==> src/rtl/mac_sequencer.sv <==
`default_nettype none
// +--------------------------------------------------------------------------+
// | mac_sequencer: packs byte-serial operands, launches the 4-lane dot-product |
// | datapath, saturating-accumulates results, returns sum as two 10-bit beats. |
// | Revision: 1.0                                                              |
// +--------------------------------------------------------------------------+
module mac_sequencer #(
  parameter int LAT   = 1,
  parameter int ACC_W = 20
) (
  input  logic        clk,
  input  logic        rst,
  input  logic        in_valid,
  output logic        in_ready,
  input  logic [7:0]  in_data,
  input  logic        in_last,
  output logic [31:0] mac_data,
  output logic [31:0] mac_weights,
  output logic        mac_start,
  input  logic [17:0] mac_result,
  output logic        out_valid,
  input  logic        out_ready,
  output logic [9:0]  out_data,
  output logic        out_hi,
  output logic        sat,
  output logic        busy
);

  typedef enum logic [2:0] {
    S_LOAD_D = 3'd0,
    S_LOAD_W = 3'd1,
    S_WAIT   = 3'd2,
    S_ACC    = 3'd3,
    S_OUT_LO = 3'd4,
    S_OUT_HI = 3'd5
  } state_t;

  localparam logic [1:0] WAIT_END = 2'(LAT - 1);

  state_t           state_q, state_d;
  logic [1:0]       cnt_q, cnt_d;
  logic [1:0]       wait_q, wait_d;
  logic [31:0]      data_q, data_d;
  logic [31:0]      weights_q, weights_d;
  logic [ACC_W-1:0] acc_q, acc_d;
  logic             sat_q, sat_d;
  logic             last_q, last_d;
  logic             clr_sat_q, clr_sat_d;
  logic             accept;
  logic [ACC_W:0]   sum;

  // One extra bit above the accumulator exposes overflow of the add.
  assign sum = {1'b0, acc_q} + {{(ACC_W + 1 - 18){1'b0}}, mac_result};

  always_comb begin
    state_d   = state_q;
    cnt_d     = cnt_q;
    wait_d    = wait_q;
    data_d    = data_q;
    weights_d = weights_q;
    acc_d     = acc_q;
    sat_d     = sat_q;
    last_d    = last_q;
    clr_sat_d = clr_sat_q;
    in_ready  = 1'b0;
    mac_start = 1'b0;
    out_valid = 1'b0;
    out_data  = 10'd0;
    out_hi    = 1'b0;
    accept    = 1'b0;

    case (state_q)
      S_LOAD_D: begin
        in_ready = 1'b1;
        accept   = in_valid;
        if (accept) begin
          data_d[{cnt_q, 3'b000} +: 8] = in_data;
          cnt_d = cnt_q + 2'd1;
          // The previous job's sat stays visible until the new job starts.
          if (clr_sat_q) begin
            sat_d     = 1'b0;
            clr_sat_d = 1'b0;
          end
          if (cnt_q == 2'd3) state_d = S_LOAD_W;
        end
      end
      S_LOAD_W: begin
        in_ready = 1'b1;
        accept   = in_valid;
        if (accept) begin
          weights_d[{cnt_q, 3'b000} +: 8] = in_data;
          cnt_d = cnt_q + 2'd1;
          if (cnt_q == 2'd3) begin
            last_d  = in_last;
            wait_d  = 2'd0;
            state_d = S_WAIT;
          end
        end
      end
      S_WAIT: begin
        mac_start = (wait_q == 2'd0);
        if (wait_q == WAIT_END) state_d = S_ACC;
        else wait_d = wait_q + 2'd1;
      end
      S_ACC: begin
        if (sum[ACC_W]) begin
          acc_d = '1;
          sat_d = 1'b1;
        end else begin
          acc_d = sum[ACC_W-1:0];
        end
        state_d = last_q ? S_OUT_LO : S_LOAD_D;
      end
      S_OUT_LO: begin
        out_valid = 1'b1;
        out_data  = acc_q[9:0];
        if (out_ready) state_d = S_OUT_HI;
      end
      S_OUT_HI: begin
        out_valid = 1'b1;
        out_data  = acc_q[19:10];
        out_hi    = 1'b1;
        if (out_ready) begin
          acc_d     = '0;
          last_d    = 1'b0;
          clr_sat_d = 1'b1;
          state_d   = S_LOAD_D;
        end
      end
      default: state_d = S_LOAD_D;
    endcase
  end

  always_ff @(posedge clk or posedge rst) begin
    if (rst) begin
      state_q   <= S_LOAD_D;
      cnt_q     <= 2'd0;
      wait_q    <= 2'd0;
      data_q    <= 32'd0;
      weights_q <= 32'd0;
      acc_q     <= '0;
      sat_q     <= 1'b0;
      last_q    <= 1'b0;
      clr_sat_q <= 1'b0;
    end else begin
      state_q   <= state_d;
      cnt_q     <= cnt_d;
      wait_q    <= wait_d;
      data_q    <= data_d;
      weights_q <= weights_d;
      acc_q     <= acc_d;
      sat_q     <= sat_d;
      last_q    <= last_d;
      clr_sat_q <= clr_sat_d;
    end
  end

  assign mac_data    = data_q;
  assign mac_weights = weights_q;
  assign sat         = sat_q;
  assign busy        = (state_q != S_LOAD_D) || (cnt_q != 2'd0);

endmodule
`default_nettype wire
==> config.mk <==
export PLATFORM = asap7
export DESIGN_NAME = mac_sequencer
export DESIGN_NICKNAME = d
export VERILOG_FILES = /design/src/rtl/mac_sequencer.sv
export SDC_FILE = /design/constraint.sdc
export NUM_CORES = 1
export LEC_CHECK = 0
export ABC_CLOCK_PERIOD_IN_PS = 320
export BUFFER_PORTS_ARGS = -buffer_cell BUFx2_ASAP7_75t_R
export CORE_ASPECT_RATIO = 0.6
export CORE_MARGIN = 0.75
export CORE_UTILIZATION = 52
export CORNER = TC
export DETAILED_ROUTE_END_ITERATION = 10
export PLACE_DENSITY = 0.79
export SLEW_MARGIN = 0
export SYNTH_ARGS = -nofsm -noshare
export SYNTH_HDL_FRONTEND = slang
export SYNTH_SLANG_ARGS = --single-unit
==> constraint.sdc <==
# times in ps, capacitances in fF
create_clock -name clk -period 320 [get_ports clk]
set_input_delay 32 -clock clk [delete_from_list [all_inputs] [get_ports clk]]
set_output_delay 32 -clock clk [all_outputs]
set_load 2 [all_outputs]
==> results of run 1 <==
[layout make-up]
class | instances | area, sq um | area share [%]
clock buffers | 9 | 0.919 | 0.880
clock inverters | 6 | 0.962 | 0.922
inverters | 110 | 4.96 | 4.75
multi-input cells | 396 | 41.0 | 39.3
flip-flops and latches | 94 | 35.6 | 34.1
well taps | 72 | 2.10 | 2.01
tie cells | 94 | 4.11 | 3.94
repair buffers | 185 | 14.7 | 14.1
[timing repair]
action | CTS | global route
hold buffers | 10 | 1
endpoints found under the hold margin | 81 | 7
resized for setup | 3 | 2
setup endpoints to repair | 31 | 31
setup buffers | 11 | 1
pin swaps | 20 | 11
[metrics by stage]
step	instances	util [%]	power, mW
global placement	928	63.2	1.96
detailed placement	928	63.2	1.98
finish	966	65.6	2.20
global route	966	65.6	2.28
CTS	964	65.5	2.19
floorplan	722	-	1.64
[power groups by stage]
stage | clock, mW | combinational [mW] | sequential (mW)
after global placement | 0 | 1.23 | 0.728
after floorplan | 0 | 0.913 | 0.723
after detailed placement | 0 | 1.25 | 0.731
after CTS | 0.189 | 1.29 | 0.718
final | 0.186 | 1.30 | 0.719
after global routing | 0.200 | 1.35 | 0.730
[state kept, by name (all words and copies together) (netlist names)]
register / cells
mac_data: 32
mac_weights: 32
acc_q: 20
state_q: 3
cnt_q: 2
wait_q: 2
clr_sat_q: 1
last_q: 1
sat: 1
[how the worst max path moves through the flow]
stage / to / slack, ps
3_5_place_dp: acc_q[5]$_DFFE_PP0P_ / -28
2_1_floorplan: acc_q[14]$_DFFE_PP0P_ / -31
5_1_grt: acc_q[10]$_DFFE_PP0P_ / -44
3_3_place_gp: acc_q[19]$_DFFE_PP0P_ / -24
6_report: acc_q[13]$_DFFE_PP0P_ / -34
4_1_cts: acc_q[19]$_DFFE_PP0P_ / -32
[metal layers]
metal	vias to the layer above	GRT usage (%)	routed length, microns
M1	2464	-	-
M2	3619	29.3	696
M3	486	23.5	903
M4	90	2.51	251
M5	0	2.30	64
M6	0	0	0
M7	-	0	0
[Yosys cell counts, drive strengths merged (5+ instances only)]
cell,instances
OA21,24
XNOR2,22
AOI21,5
AND2,35
DFFASRHQN,94
INV,110
OR2,12
OA211,22
BUF,28
AO21,72
OR3,16
MAJ,7
OAI21,11
NAND2,42
NOR2,62
AND3,25
AO221,10
[critical path, delay by kind of cell (launching register included)]
| family | cells | cell delay (ps) |
|---|---|---|
| buf+inv | 1 | 26 |
| fa+ha+maj | 1 | 24 |
| simple gates | 3 | 70 |
| compound gates | 6 | 161 |
| flops | 1 | 64 |
[cells by family after synthesis]
kind of cell / after synthesis / share of synthesized area, %
and+or+nand+nor: 200 / 21.3
other: 1 / 0.0523
AOI/OAI and AO/OA: 162 / 21.4
xor gates and xnor gates: 26 / 5.00
DFF: 94 / 42.6
adders and majority gates: 8 / 1.34
buffers and inverters: 138 / 8.36
==> impl_summary.log, run 1 <==
[metrics] number of buffer cells added on primary ports: 110
[metrics] Worst Setup Slack post-DPL: -28.2 ps
[metrics] first-pass GRT wire length: 3040 microns
[metrics] gp weighted congestion: 0.603
[metrics] net total in the final layout: 922
[metrics] Setup crit start: acc_q[0]$_DFFE_PP0P_
[metrics] routed via count: 6,659
[metrics] worst endpoint required time: 382 ps
[metrics] register share of total power: 32.7%
[metrics] Max FO, Critical Path: 7
[metrics] end of the worst register-to-register path: acc_q[13]$_DFFE_PP0P_
[metrics] number of buffers on the longest clock path: 2
[metrics] CP max stage delay: 64 ps
[metrics] fraction of final layout cells sized beyond drive strength 1: 38.5%
[metrics] critical path's slowest cell: DFFASRHQNx1
[metrics] clock latency reported for the late side of the worst-skew pair: 68 ps
[metrics] vias per std cell: 6.89
[metrics] iteration-0 DRC count of the detailed router: 144
[metrics] Post-synth top flop: DFFASRHQNx1
[metrics] width of the die: 17.9 microns
[metrics] final setup slack of the worst path: -33.6 ps
[metrics] achievable frequency: 2.83 GHz
[metrics] area grow syn2layout: 24.8%
[metrics] clock root buffer master: BUFx4
[metrics] top cell type by total area after synthesis: DFFASRHQNx1
[metrics] via count of the first global-routing pass: 6,181
[metrics] sequential cell area fraction in the yosys report: 42.6%
[metrics] total CTS buffers: 9
[metrics] Placement Cell Area: 101 sq um
[metrics] worst flop-to-flop path startpoint: acc_q[0]$_DFFE_PP0P_
[metrics] Final min period: 354 ps
[metrics] WL final: 1920 microns
[metrics] Reg2Reg Setup Slack: -34 ps
[metrics] violations in the final reports: negative setup slack
[metrics] number of levels the H-tree was split into: 3
[metrics] class of the most critical hold timing path: input port to async pin
[metrics] switching fraction of total power: 40.5%
[metrics] Crit path top cell by count: AO21x1
[metrics] Diodes inserted: 0
[metrics] final worst-path cycle share: 110%
[metrics] Cell Chain, Critical Path: OR2x2 > FAx1 > AO21x1 > AOI211x1 > NOR2x1 > AO21x2 > AO21x2 > AO21x1 > BUFx3 > AO21x1 > OR3x1
[metrics] count of final setup violators: 21
[metrics] data arrival time of the critical path: 415 ps
[metrics] post-route DRC violation count: 0
[metrics] area enclosed by the die boundary: 202 sq um
[metrics] top cell type's share of synthesized area: 42.6%
[metrics] number of cell instances on the worst register-to-register path: 11
[metrics] count of boundary I/O pins: 111
[metrics] largest net degree at the start of global routing: 44
[metrics] starting utilization of the core area: 52.6%
[metrics] total global routing track utilization: 11.8%
[metrics] average wire length per cell after detail routing: 1.98 microns
[metrics] number of maximum-capacitance constraint violations: 0
[metrics] ranking of synthesized cells by area: DFFASRHQNx1, AO21x1, NOR2x1
[metrics] slew at the pin with the worst max-slew slack: 151 ps
[metrics] final hold vios: 0
[metrics] Critical Path Start Type: register
[metrics] distinct cell type count after synthesis: 40
[metrics] chip height: 11.3 microns
[metrics] unrepaired setup endpoints after global routing: yes
[metrics] final design area excluding fillers: 104 sq um
[metrics] run status: finished, violations left
[metrics] Final ANT Viol Nets: 0
[metrics] mean post-synth cell area: 0.133 sq um
[metrics] Leakage Power: 75.2 nW
[metrics] count of state elements after synthesis: 94
[metrics] kind of end point of the critical path: register
[metrics] Syn Inst Count: 629
[metrics] worst supply voltage drop on vdd: 0.00984 V
[metrics] worst clock skew: 6.64 ps
[metrics] post-synthesis async set-or-reset flop share: 100%
[metrics] TritonCTS clock tree: built
[metrics] Comb power frac: 58.9%
[metrics] row count: 36
[metrics] Netlist Area Pre-Place: 83.7 sq um
[metrics] setup tns final: -470 ps
[metrics] number of optimization iterations in the first detailed-route pass: 3
[metrics] power density of the placed cells: 21,100 mW/mm^2
[metrics] most common cell after layout, fill and taps aside: BUFx2
[metrics] warnings from Yosys: 1
[metrics] highest-count cells in the layout ignoring fill and taps: BUFx2, INVx1, DFFASRHQNx1, TIEHIx1, AO21x1
[metrics] half-perimeter wire length after placement: 1450 microns
[metrics] area of the core: 159 sq um
[metrics] cell-internal power: 1.31 mW
[metrics] Clk network pwr share: 8.5%
[metrics] FILL cells: 838
[metrics] hold slack: 6.13 ps
[metrics] relative slew slack: 52.9%
[metrics] Final Max Slew Viols: 0
[metrics] Sw Pwr: 891 uW
[metrics] clock transition at the registers of the reported paths: 32 ps
[metrics] critical path start-end classification: register to register
[metrics] clock sink count: 94
[metrics] overflow left after global routing: 0
(Power assumes the default switching activity.)
==> run 2, diff against run 1 <==
--- a/config.mk
+++ b/config.mk
@@ -9,10 +9,11 @@
 export BUFFER_PORTS_ARGS = -buffer_cell BUFx2_ASAP7_75t_R
 export CORE_ASPECT_RATIO = 0.6
 export CORE_MARGIN = 0.75
-export CORE_UTILIZATION = 52
+export CORE_UTILIZATION = 53
 export CORNER = TC
+export CTS_BUF_LIST = BUFx4_ASAP7_75t_R
 export DETAILED_ROUTE_END_ITERATION = 10
-export PLACE_DENSITY = 0.79
+export PLACE_DENSITY = 0.88
 export SLEW_MARGIN = 0
 export SYNTH_ARGS = -nofsm -noshare
 export SYNTH_HDL_FRONTEND = slang
==> impl_summary.log, run 2 (synthesis results as in run 1) <==
[metrics] switching fraction of total power: 40.2% (-0.31 points)
[metrics] data arrival time of the critical path: 412 ps (-3 ps)
[metrics] final core utilization: 68.5% (+2.8 points)
[metrics] iteration-0 DRC count of the detailed router: 124 (-14%)
[metrics] worst clock skew: 5.76 ps (-0.876 ps)
[metrics] total chip power: 2.20 mW (-0.12%)
[metrics] starting utilization of the core area: 54.7% (+2.0 points)
[metrics] Reg2Reg Setup Slack: -32 ps (+2 ps)
[metrics] achievable frequency: 2.84 GHz (+0.51%)
[metrics] count of final setup violators: 21 (unchanged)
[metrics] Worst Setup Slack post-DPL: -33.7 ps (-5.46 ps)
[metrics] Final Max Slew Viols: 0 (unchanged)
[metrics] Final ANT Viol Nets: 0 (unchanged)
[metrics] final setup slack of the worst path: -31.8 ps (+1.79 ps)
[metrics] area of the core: 153 sq um (-3.7%)
[metrics] WL final: 1870 microns (-2.5%)
[metrics] relative slew slack: 50.9% (-2.0 points)
[metrics] Clk network pwr share: 8.5% (about the same)
[metrics] width of the die: 17.7 microns (-0.87%)
[metrics] vias per std cell: 6.81 (-1.2%)
[metrics] final hold vios: 0 (unchanged)
[metrics] cell-internal power: 1.32 mW (+0.40%)
[metrics] gp weighted congestion: 0.599 (-0.70%)
[metrics] TritonCTS clock tree: built
[metrics] worst endpoint required time: 381 ps (about the same)
[metrics] number of buffers on the longest clock path: 2 (unchanged)
[metrics] highest-count cells in the layout ignoring fill and taps: BUFx2, INVx1, DFFASRHQNx1, TIEHIx1, AO21x1
[metrics] critical path's slowest cell: DFFASRHQNx1
[metrics] half-perimeter wire length after placement: 1430 microns (-1.5%)
[metrics] clock latency reported for the late side of the worst-skew pair: 66 ps (-2 ps)
[metrics] end of the worst register-to-register path: acc_q[13]$_DFFE_PP0P_
[metrics] CP max stage delay: 67 ps (+3 ps)
[metrics] number of buffer cells added on primary ports: 110 (unchanged)
[metrics] number of optimization iterations in the first detailed-route pass: 4 (+1)
[metrics] run status: finished, violations left
[metrics] M2 usage: 29.0% (-0.32 points)
[metrics] number of levels the H-tree was split into: 3 (unchanged)
[metrics] number of cell instances on the worst register-to-register path: 11 (unchanged)
[metrics] Diodes inserted: 0 (unchanged)
[metrics] Critical Path Start Type: register
[metrics] M4 Use GR: 2.48% (-0.025 points)
[metrics] routed via count: 6,579 (-1.2%)
[metrics] largest net degree at the start of global routing: 49 (+11%)
[metrics] row count: 35 (-2.8%)
[metrics] violations in the final reports: negative setup slack
[metrics] net total in the final layout: 924 (+0.22%)
[metrics] Comb power frac: 58.6% (-0.3 points)
[metrics] post-route DRC violation count: 0 (unchanged)
[metrics] cell type group with the largest total delay on the critical path: compound AO/OA/AOI/OAI gates
[metrics] worst flop-to-flop path startpoint: acc_q[1]$_DFFE_PP0P_
[metrics] hold slack: 9.34 ps (+3.20 ps)
[metrics] final worst-path cycle share: 110% (-0.56 points)
[metrics] class of the most critical hold timing path: input port to async pin
[metrics] area grow syn2layout: 25.3%
[metrics] Cell Chain, Critical Path: BUFx3 > FAx1 > AO21x1 > AOI211x1 > NOR2x1 > AO21x2 > AO21x2 > AO21x2 > BUFx6f > AO21x1 > OR3x1
[metrics] most common cell after layout, fill and taps aside: BUFx2
[metrics] area enclosed by the die boundary: 199 sq um (-1.7%)
[metrics] busiest grt layer: M2
[metrics] unrepaired setup endpoints after global routing: yes
[metrics] via count of the first global-routing pass: 5,962 (-3.5%)
[metrics] total buffers and inverters traversed by the critical path: 2 (+1)
[metrics] kind of end point of the critical path: register
[metrics] clock sink count: 94 (unchanged)
[metrics] register share of total power: 33.0% (+0.3 points)
[metrics] Max FO, Critical Path: 5 (-2)
[metrics] average wire length per cell after detail routing: 1.93 microns (-2.5%)
[metrics] first-pass GRT wire length: 2910 microns (-4.0%)
[metrics] Sw Pwr: 883 uW (-0.90%)
[metrics] Final min period: 352 ps (-1.79 ps)
[metrics] number of cells after detailed placement: 932 (+0.43%)
[metrics] number of maximum-capacitance constraint violations: 0 (unchanged)
[metrics] critical path start-end classification: register to register
[metrics] slew at the pin with the worst max-slew slack: 157 ps (+6.45 ps)
[metrics] worst supply voltage drop on vdd: 0.00906 V (-7.9%)
[metrics] chip height: 11.2 microns (-0.82%)
[metrics] count of boundary I/O pins: 111 (unchanged)
[metrics] Crit path top cell by count: AO21x2
[metrics] total global routing track utilization: 11.4% (-0.41 points)
[metrics] Leakage Power: 76.4 nW (+1.6%)
[metrics] fraction of final layout cells sized beyond drive strength 1: 38.6% (+0.14 points)
[metrics] total CTS buffers: 9 (unchanged)
[metrics] clock root buffer master: BUFx4
[metrics] clock transition at the registers of the reported paths: 30 ps (-2 ps)
[metrics] M3 usage in global routing: 21.8% (-1.7 points)
[metrics] overflow left after global routing: 0 (unchanged)
[metrics] number of cells on the critical path: 11 (unchanged)
[metrics] power density of the placed cells: 21,000 mW/mm^2 (-0.54%)
[metrics] final instance count without filler cells: 966 (unchanged)
==> run 2: worst reg2reg max path, stage delays in order, from the launching register on <==
cell and delay [ps]:
DFFASRHQNx1 67, BUFx3 26, FAx1 23, AO21x1 30
AOI211x1 18, NOR2x1 16, AO21x2 35, AO21x2 32
AO21x2 29, BUFx6f 21, AO21x1 22, OR3x1 27
==> run 2: routing by layer <==
metal | up-vias | wire length [microns]
M7 | - | 0
M6 | 0 | 0
M5 | 0 | 65
M4 | 95 | 252
M3 | 508 | 859
M2 | 3507 | 690
M1 | 2469 | -
==> run 2: cell type report <==
cell class | instances | area (sq um)
Inverter | 110 | 4.94
Fill cell | 836 | 48.2
Tap cell | 70 | 2.04
Tie cell | 94 | 4.11
Multi-Input combinational cell | 396 | 41.0
Clock inverter | 6 | 0.962
Sequential cell | 94 | 35.6
Clock buffer | 9 | 0.919
Timing Repair Buffer | 187 | 15.2
==> run 2: power groups by stage <==
stage                     logic [mW]  registers (mW)  clock network [mW]
after floorplan                0.913           0.723                   0
after detailed placement        1.25           0.737                   0
after CTS                       1.29           0.723               0.188
after global placement          1.24           0.733                   0
after global routing            1.35           0.735               0.197
final                           1.29           0.725               0.186
==> run 2: worst max-delay path by stage <==
stage	start	to	slack [ps]
finish	acc_q[1]$_DFFE_PP0P_	acc_q[13]$_DFFE_PP0P_	-32
global route	acc_q[0]$_DFFE_PP0P_	acc_q[18]$_DFFE_PP0P_	-43
CTS	acc_q[1]$_DFFE_PP0P_	acc_q[19]$_DFFE_PP0P_	-31
detailed placement	acc_q[1]$_DFFE_PP0P_	acc_q[19]$_DFFE_PP0P_	-34
global placement	acc_q[1]$_DFFE_PP0P_	acc_q[19]$_DFFE_PP0P_	-28
floorplan	acc_q[0]$_DFFE_PP0P_	acc_q[14]$_DFFE_PP0P_	-31
==> run 2: per-stage QoR <==
| stage | area, sq um | TNS (ps) |
|---|---|---|
| finish | 105 | -490 |
| global route | 105 | -740 |
| CTS | 105 | -426 |
| detailed placement | 101 | -505 |
| global placement | 101 | -378 |
| floorplan | 87.8 | -467 |
==> run 2: timing repair <==
action,in CTS,in global routing
hold endpoints to repair,78,0
resized for setup,3,3
hold buffers,11,0
endpoints found under the setup margin,31,31
pin swaps,12,3
setup buffers,8,0
==> run 3, diff against run 2 <==
--- a/config.mk
+++ b/config.mk
@@ -13,7 +13,7 @@
 export CORNER = TC
 export CTS_BUF_LIST = BUFx4_ASAP7_75t_R
 export DETAILED_ROUTE_END_ITERATION = 10
-export PLACE_DENSITY = 0.88
+export PLACE_DENSITY = 0.8
 export SLEW_MARGIN = 0
 export SYNTH_ARGS = -nofsm -noshare
 export SYNTH_HDL_FRONTEND = slang
==> impl_summary.log, run 3 (synthesis results as in run 1) <==
[metrics] area of the core: 153 sq um (unchanged)
[metrics] number of maximum-capacitance constraint violations: 0 (unchanged)
[metrics] via count of the first global-routing pass: 6,054 (+1.5%)
[metrics] clock sink count: 94 (unchanged)
[metrics] final core utilization: 68.2% (-0.25 points)
[metrics] iteration-0 DRC count of the detailed router: 178 (+44%)
[metrics] number of cells after detailed placement: 928 (-0.43%)
[metrics] total CTS buffers: 9 (unchanged)
[metrics] area grow syn2layout: 24.8%
[metrics] number of levels the H-tree was split into: 3 (unchanged)
[metrics] Comb power frac: 58.2% (-0.4 points)
[metrics] kind of end point of the critical path: register
[metrics] clock transition at the registers of the reported paths: 33 ps (+3 ps)
[metrics] run status: finished, violations left
[metrics] net total in the final layout: 922 (-0.22%)
[metrics] number of optimization iterations in the first detailed-route pass: 4 (unchanged)
[metrics] largest net degree at the start of global routing: 52 (+6.1%)
[metrics] Final Max Slew Viols: 0 (unchanged)
[metrics] starting utilization of the core area: 54.7% (unchanged)
[metrics] final setup slack of the worst path: -29.3 ps (+2.55 ps)
[metrics] Final min period: 349 ps (-2.55 ps)
[metrics] Reg2Reg Setup Slack: -29 ps (+3 ps)
[metrics] unrepaired setup endpoints after global routing: yes
[metrics] Setup crit start: acc_q[1]$_DFFE_PP0P_
[metrics] power density of the placed cells: 21,100 mW/mm^2 (+0.77%)
[metrics] count of final setup violators: 21 (unchanged)
[metrics] Final ANT Viol Nets: 0 (unchanged)
[metrics] fraction of final layout cells sized beyond drive strength 1: 38.5% (-0.069 points)
[metrics] cell-internal power: 1.31 mW (-0.34%)
[metrics] vias per std cell: 6.86 (+0.73%)
[metrics] clock root buffer master: BUFx4
[metrics] worst supply voltage drop on vdd: 0.00844 V (-6.9%)
[metrics] FILL cells: 809 (-3.2%)
[metrics] row count: 35 (unchanged)
[metrics] first-pass GRT wire length: 2970 microns (+1.8%)
[metrics] area enclosed by the die boundary: 199 sq um (unchanged)
[metrics] clock latency reported for the late side of the worst-skew pair: 67 ps (about the same)
[metrics] gp weighted congestion: 0.609 (+1.7%)
[metrics] Diodes inserted: 0 (unchanged)
[metrics] total global routing track utilization: 11.5% (+0.13 points)
[metrics] number of cell instances on the worst register-to-register path: 11 (unchanged)
[metrics] Leakage Power: 75.9 nW (-0.67%)
[metrics] final hold vios: 0 (unchanged)
[metrics] Crit path top cell by count: AO21x2
[metrics] worst clock skew: 5.29 ps (-0.472 ps)
[metrics] critical path's slowest cell: DFFASRHQNx1
[metrics] post-route DRC violation count: 0 (unchanged)
[metrics] most common cell after layout, fill and taps aside: BUFx2
[metrics] relative slew slack: 60.7% (+9.8 points)
[metrics] number of cells on the critical path: 11 (unchanged)
[metrics] WL final: 1900 microns (+1.5%)
[metrics] critical path start-end classification: register to register
[metrics] hold slack: 2.47 ps (-6.86 ps)
[metrics] switching fraction of total power: 40.6% (+0.44 points)
[metrics] Cell Chain, Critical Path: BUFx3 > FAx1 > AO21x1 > AOI211x1 > NOR2x1 > AO21x2 > AO21x2 > AO21x2 > BUFx3 > AO21x1 > OR3x1
[metrics] routed via count: 6,620 (+0.62%)
[metrics] TritonCTS clock tree: built
[metrics] final worst-path cycle share: 109% (-0.80 points)
[metrics] half-perimeter wire length after placement: 1440 microns (+1.2%)
[metrics] violations in the final reports: negative setup slack
[metrics] slew at the pin with the worst max-slew slack: 126 ps (-31.5 ps)
[metrics] overflow left after global routing: 0 (unchanged)
[metrics] Worst Setup Slack post-DPL: -29.0 ps (+4.73 ps)
[metrics] Sw Pwr: 896 uW (+1.5%)
[metrics] class of the most critical hold timing path: input port to async pin
[metrics] CP max stage delay: 69 ps (+2 ps)
[metrics] worst flop-to-flop path startpoint: acc_q[1]$_DFFE_PP0P_
[metrics] cell type group with the largest total delay on the critical path: compound AO/OA/AOI/OAI gates
[metrics] average wire length per cell after detail routing: 1.96 microns (+1.6%)
[metrics] data arrival time of the critical path: 412 ps (about the same)
[metrics] highest-count cells in the layout ignoring fill and taps: BUFx2, INVx1, DFFASRHQNx1, TIEHIx1, AO21x1
[metrics] final instance count without filler cells: 965 (-0.10%)
[metrics] achievable frequency: 2.86 GHz (+0.73%)
[metrics] Max FO, Critical Path: 7 (+2)
[metrics] register share of total power: 32.5% (-0.5 points)
[metrics] count of boundary I/O pins: 111 (unchanged)
[metrics] chip height: 11.2 microns (unchanged)
[metrics] total buffers and inverters traversed by the critical path: 2 (unchanged)
[metrics] worst endpoint required time: 383 ps (+2 ps)
[metrics] Clk network pwr share: 9.3% (+0.8 points)
[metrics] number of buffers on the longest clock path: 2 (unchanged)
[metrics] width of the die: 17.7 microns (unchanged)
[metrics] number of buffer cells added on primary ports: 110 (unchanged)
[metrics] Critical Path Start Type: register
==> run 3: changes by cell type in the layout (fill, tap and decap cells not counted), moves of 2 or more <==
cell,delta
INVx6,+4
INVx4,-2
BUFx3,+2
CKINVDCx5p33,-2
BUFx6f,-4
==> run 3: worst register-to-register path: stages, from the launching register on <==
cell         delay [ps]
DFFASRHQNx1          69
BUFx3                25
FAx1                 22
AO21x1               30
AOI211x1             18
NOR2x1               16
AO21x2               34
AO21x2               31
AO21x2               27
BUFx3                24
AO21x1               24
OR3x1                26
==> run 3: final cells by class <==
cell class	count	area [sq um]	share of cell area, %
Multi-Input combinational cell	396	41.0	39.3
Sequential cell	94	35.6	34.1
Timing Repair Buffer	185	14.8	14.1
Inverter	110	4.96	4.75
Tie cell	94	4.11	3.94
Tap cell	70	2.04	1.95
Clock inverter	7	1.02	0.977
Clock buffer	9	0.919	0.879
==> run 3: path summary, 6_finish.rpt <==
| path | to |
|---|---|
| hold / removal | mac_weights[15]$_DFFE_PP0P_ |
| setup / recovery | acc_q[13]$_DFFE_PP0P_ |
| max in group asynchronous | mac_weights[29]$_DFFE_PP0P_ |
| setup reg to reg | acc_q[13]$_DFFE_PP0P_ |
| hold reg to reg | state_q[2]$_DFFE_PP0P_ |
| min in group clk | acc_q[9]$_DFFE_PP0P_ |
==> run 3: routing by layer <==
metal | wire length (microns) | share of wire (%) | track usage [%]
M7 | 0 | 0 | 0
M6 | 0 | 0 | 0
M5 | 74 | 3.9 | 2.64
M4 | 253 | 13 | 2.69
M3 | 868 | 46 | 22.3
M2 | 699 | 37 | 28.8
==> run 3: repair_timing <==
| item | 4_1_cts | 5_1_grt |
|---|---|---|
| cloned | 0 | 1 |
| setup endpoints to repair | 31 | 31 |
| hold buffers | 12 | 0 |
| pin swaps | 12 | 5 |
| hold endpoints to repair | 73 | 0 |
| setup buffers | 6 | 2 |
| gates resized for setup | 2 | 8 |
==> run 3: power groups by stage <==
stage	registers, mW	logic, mW	clock network [mW]
floorplan	0.723	0.913	0
global placement	0.727	1.23	0
detailed placement	0.731	1.25	0
CTS	0.716	1.28	0.207
global route	0.728	1.34	0.215
finish	0.717	1.28	0.206
==> run 3: metrics by stage <==
step | power [mW] | cell area [sq um] | TNS (ps)
detailed placement | 1.98 | 101 | -409
global route | 2.29 | 104 | -661
floorplan | 1.64 | 87.8 | -467
global placement | 1.96 | 101 | -307
CTS | 2.20 | 104 | -364
finish | 2.21 | 104 | -471
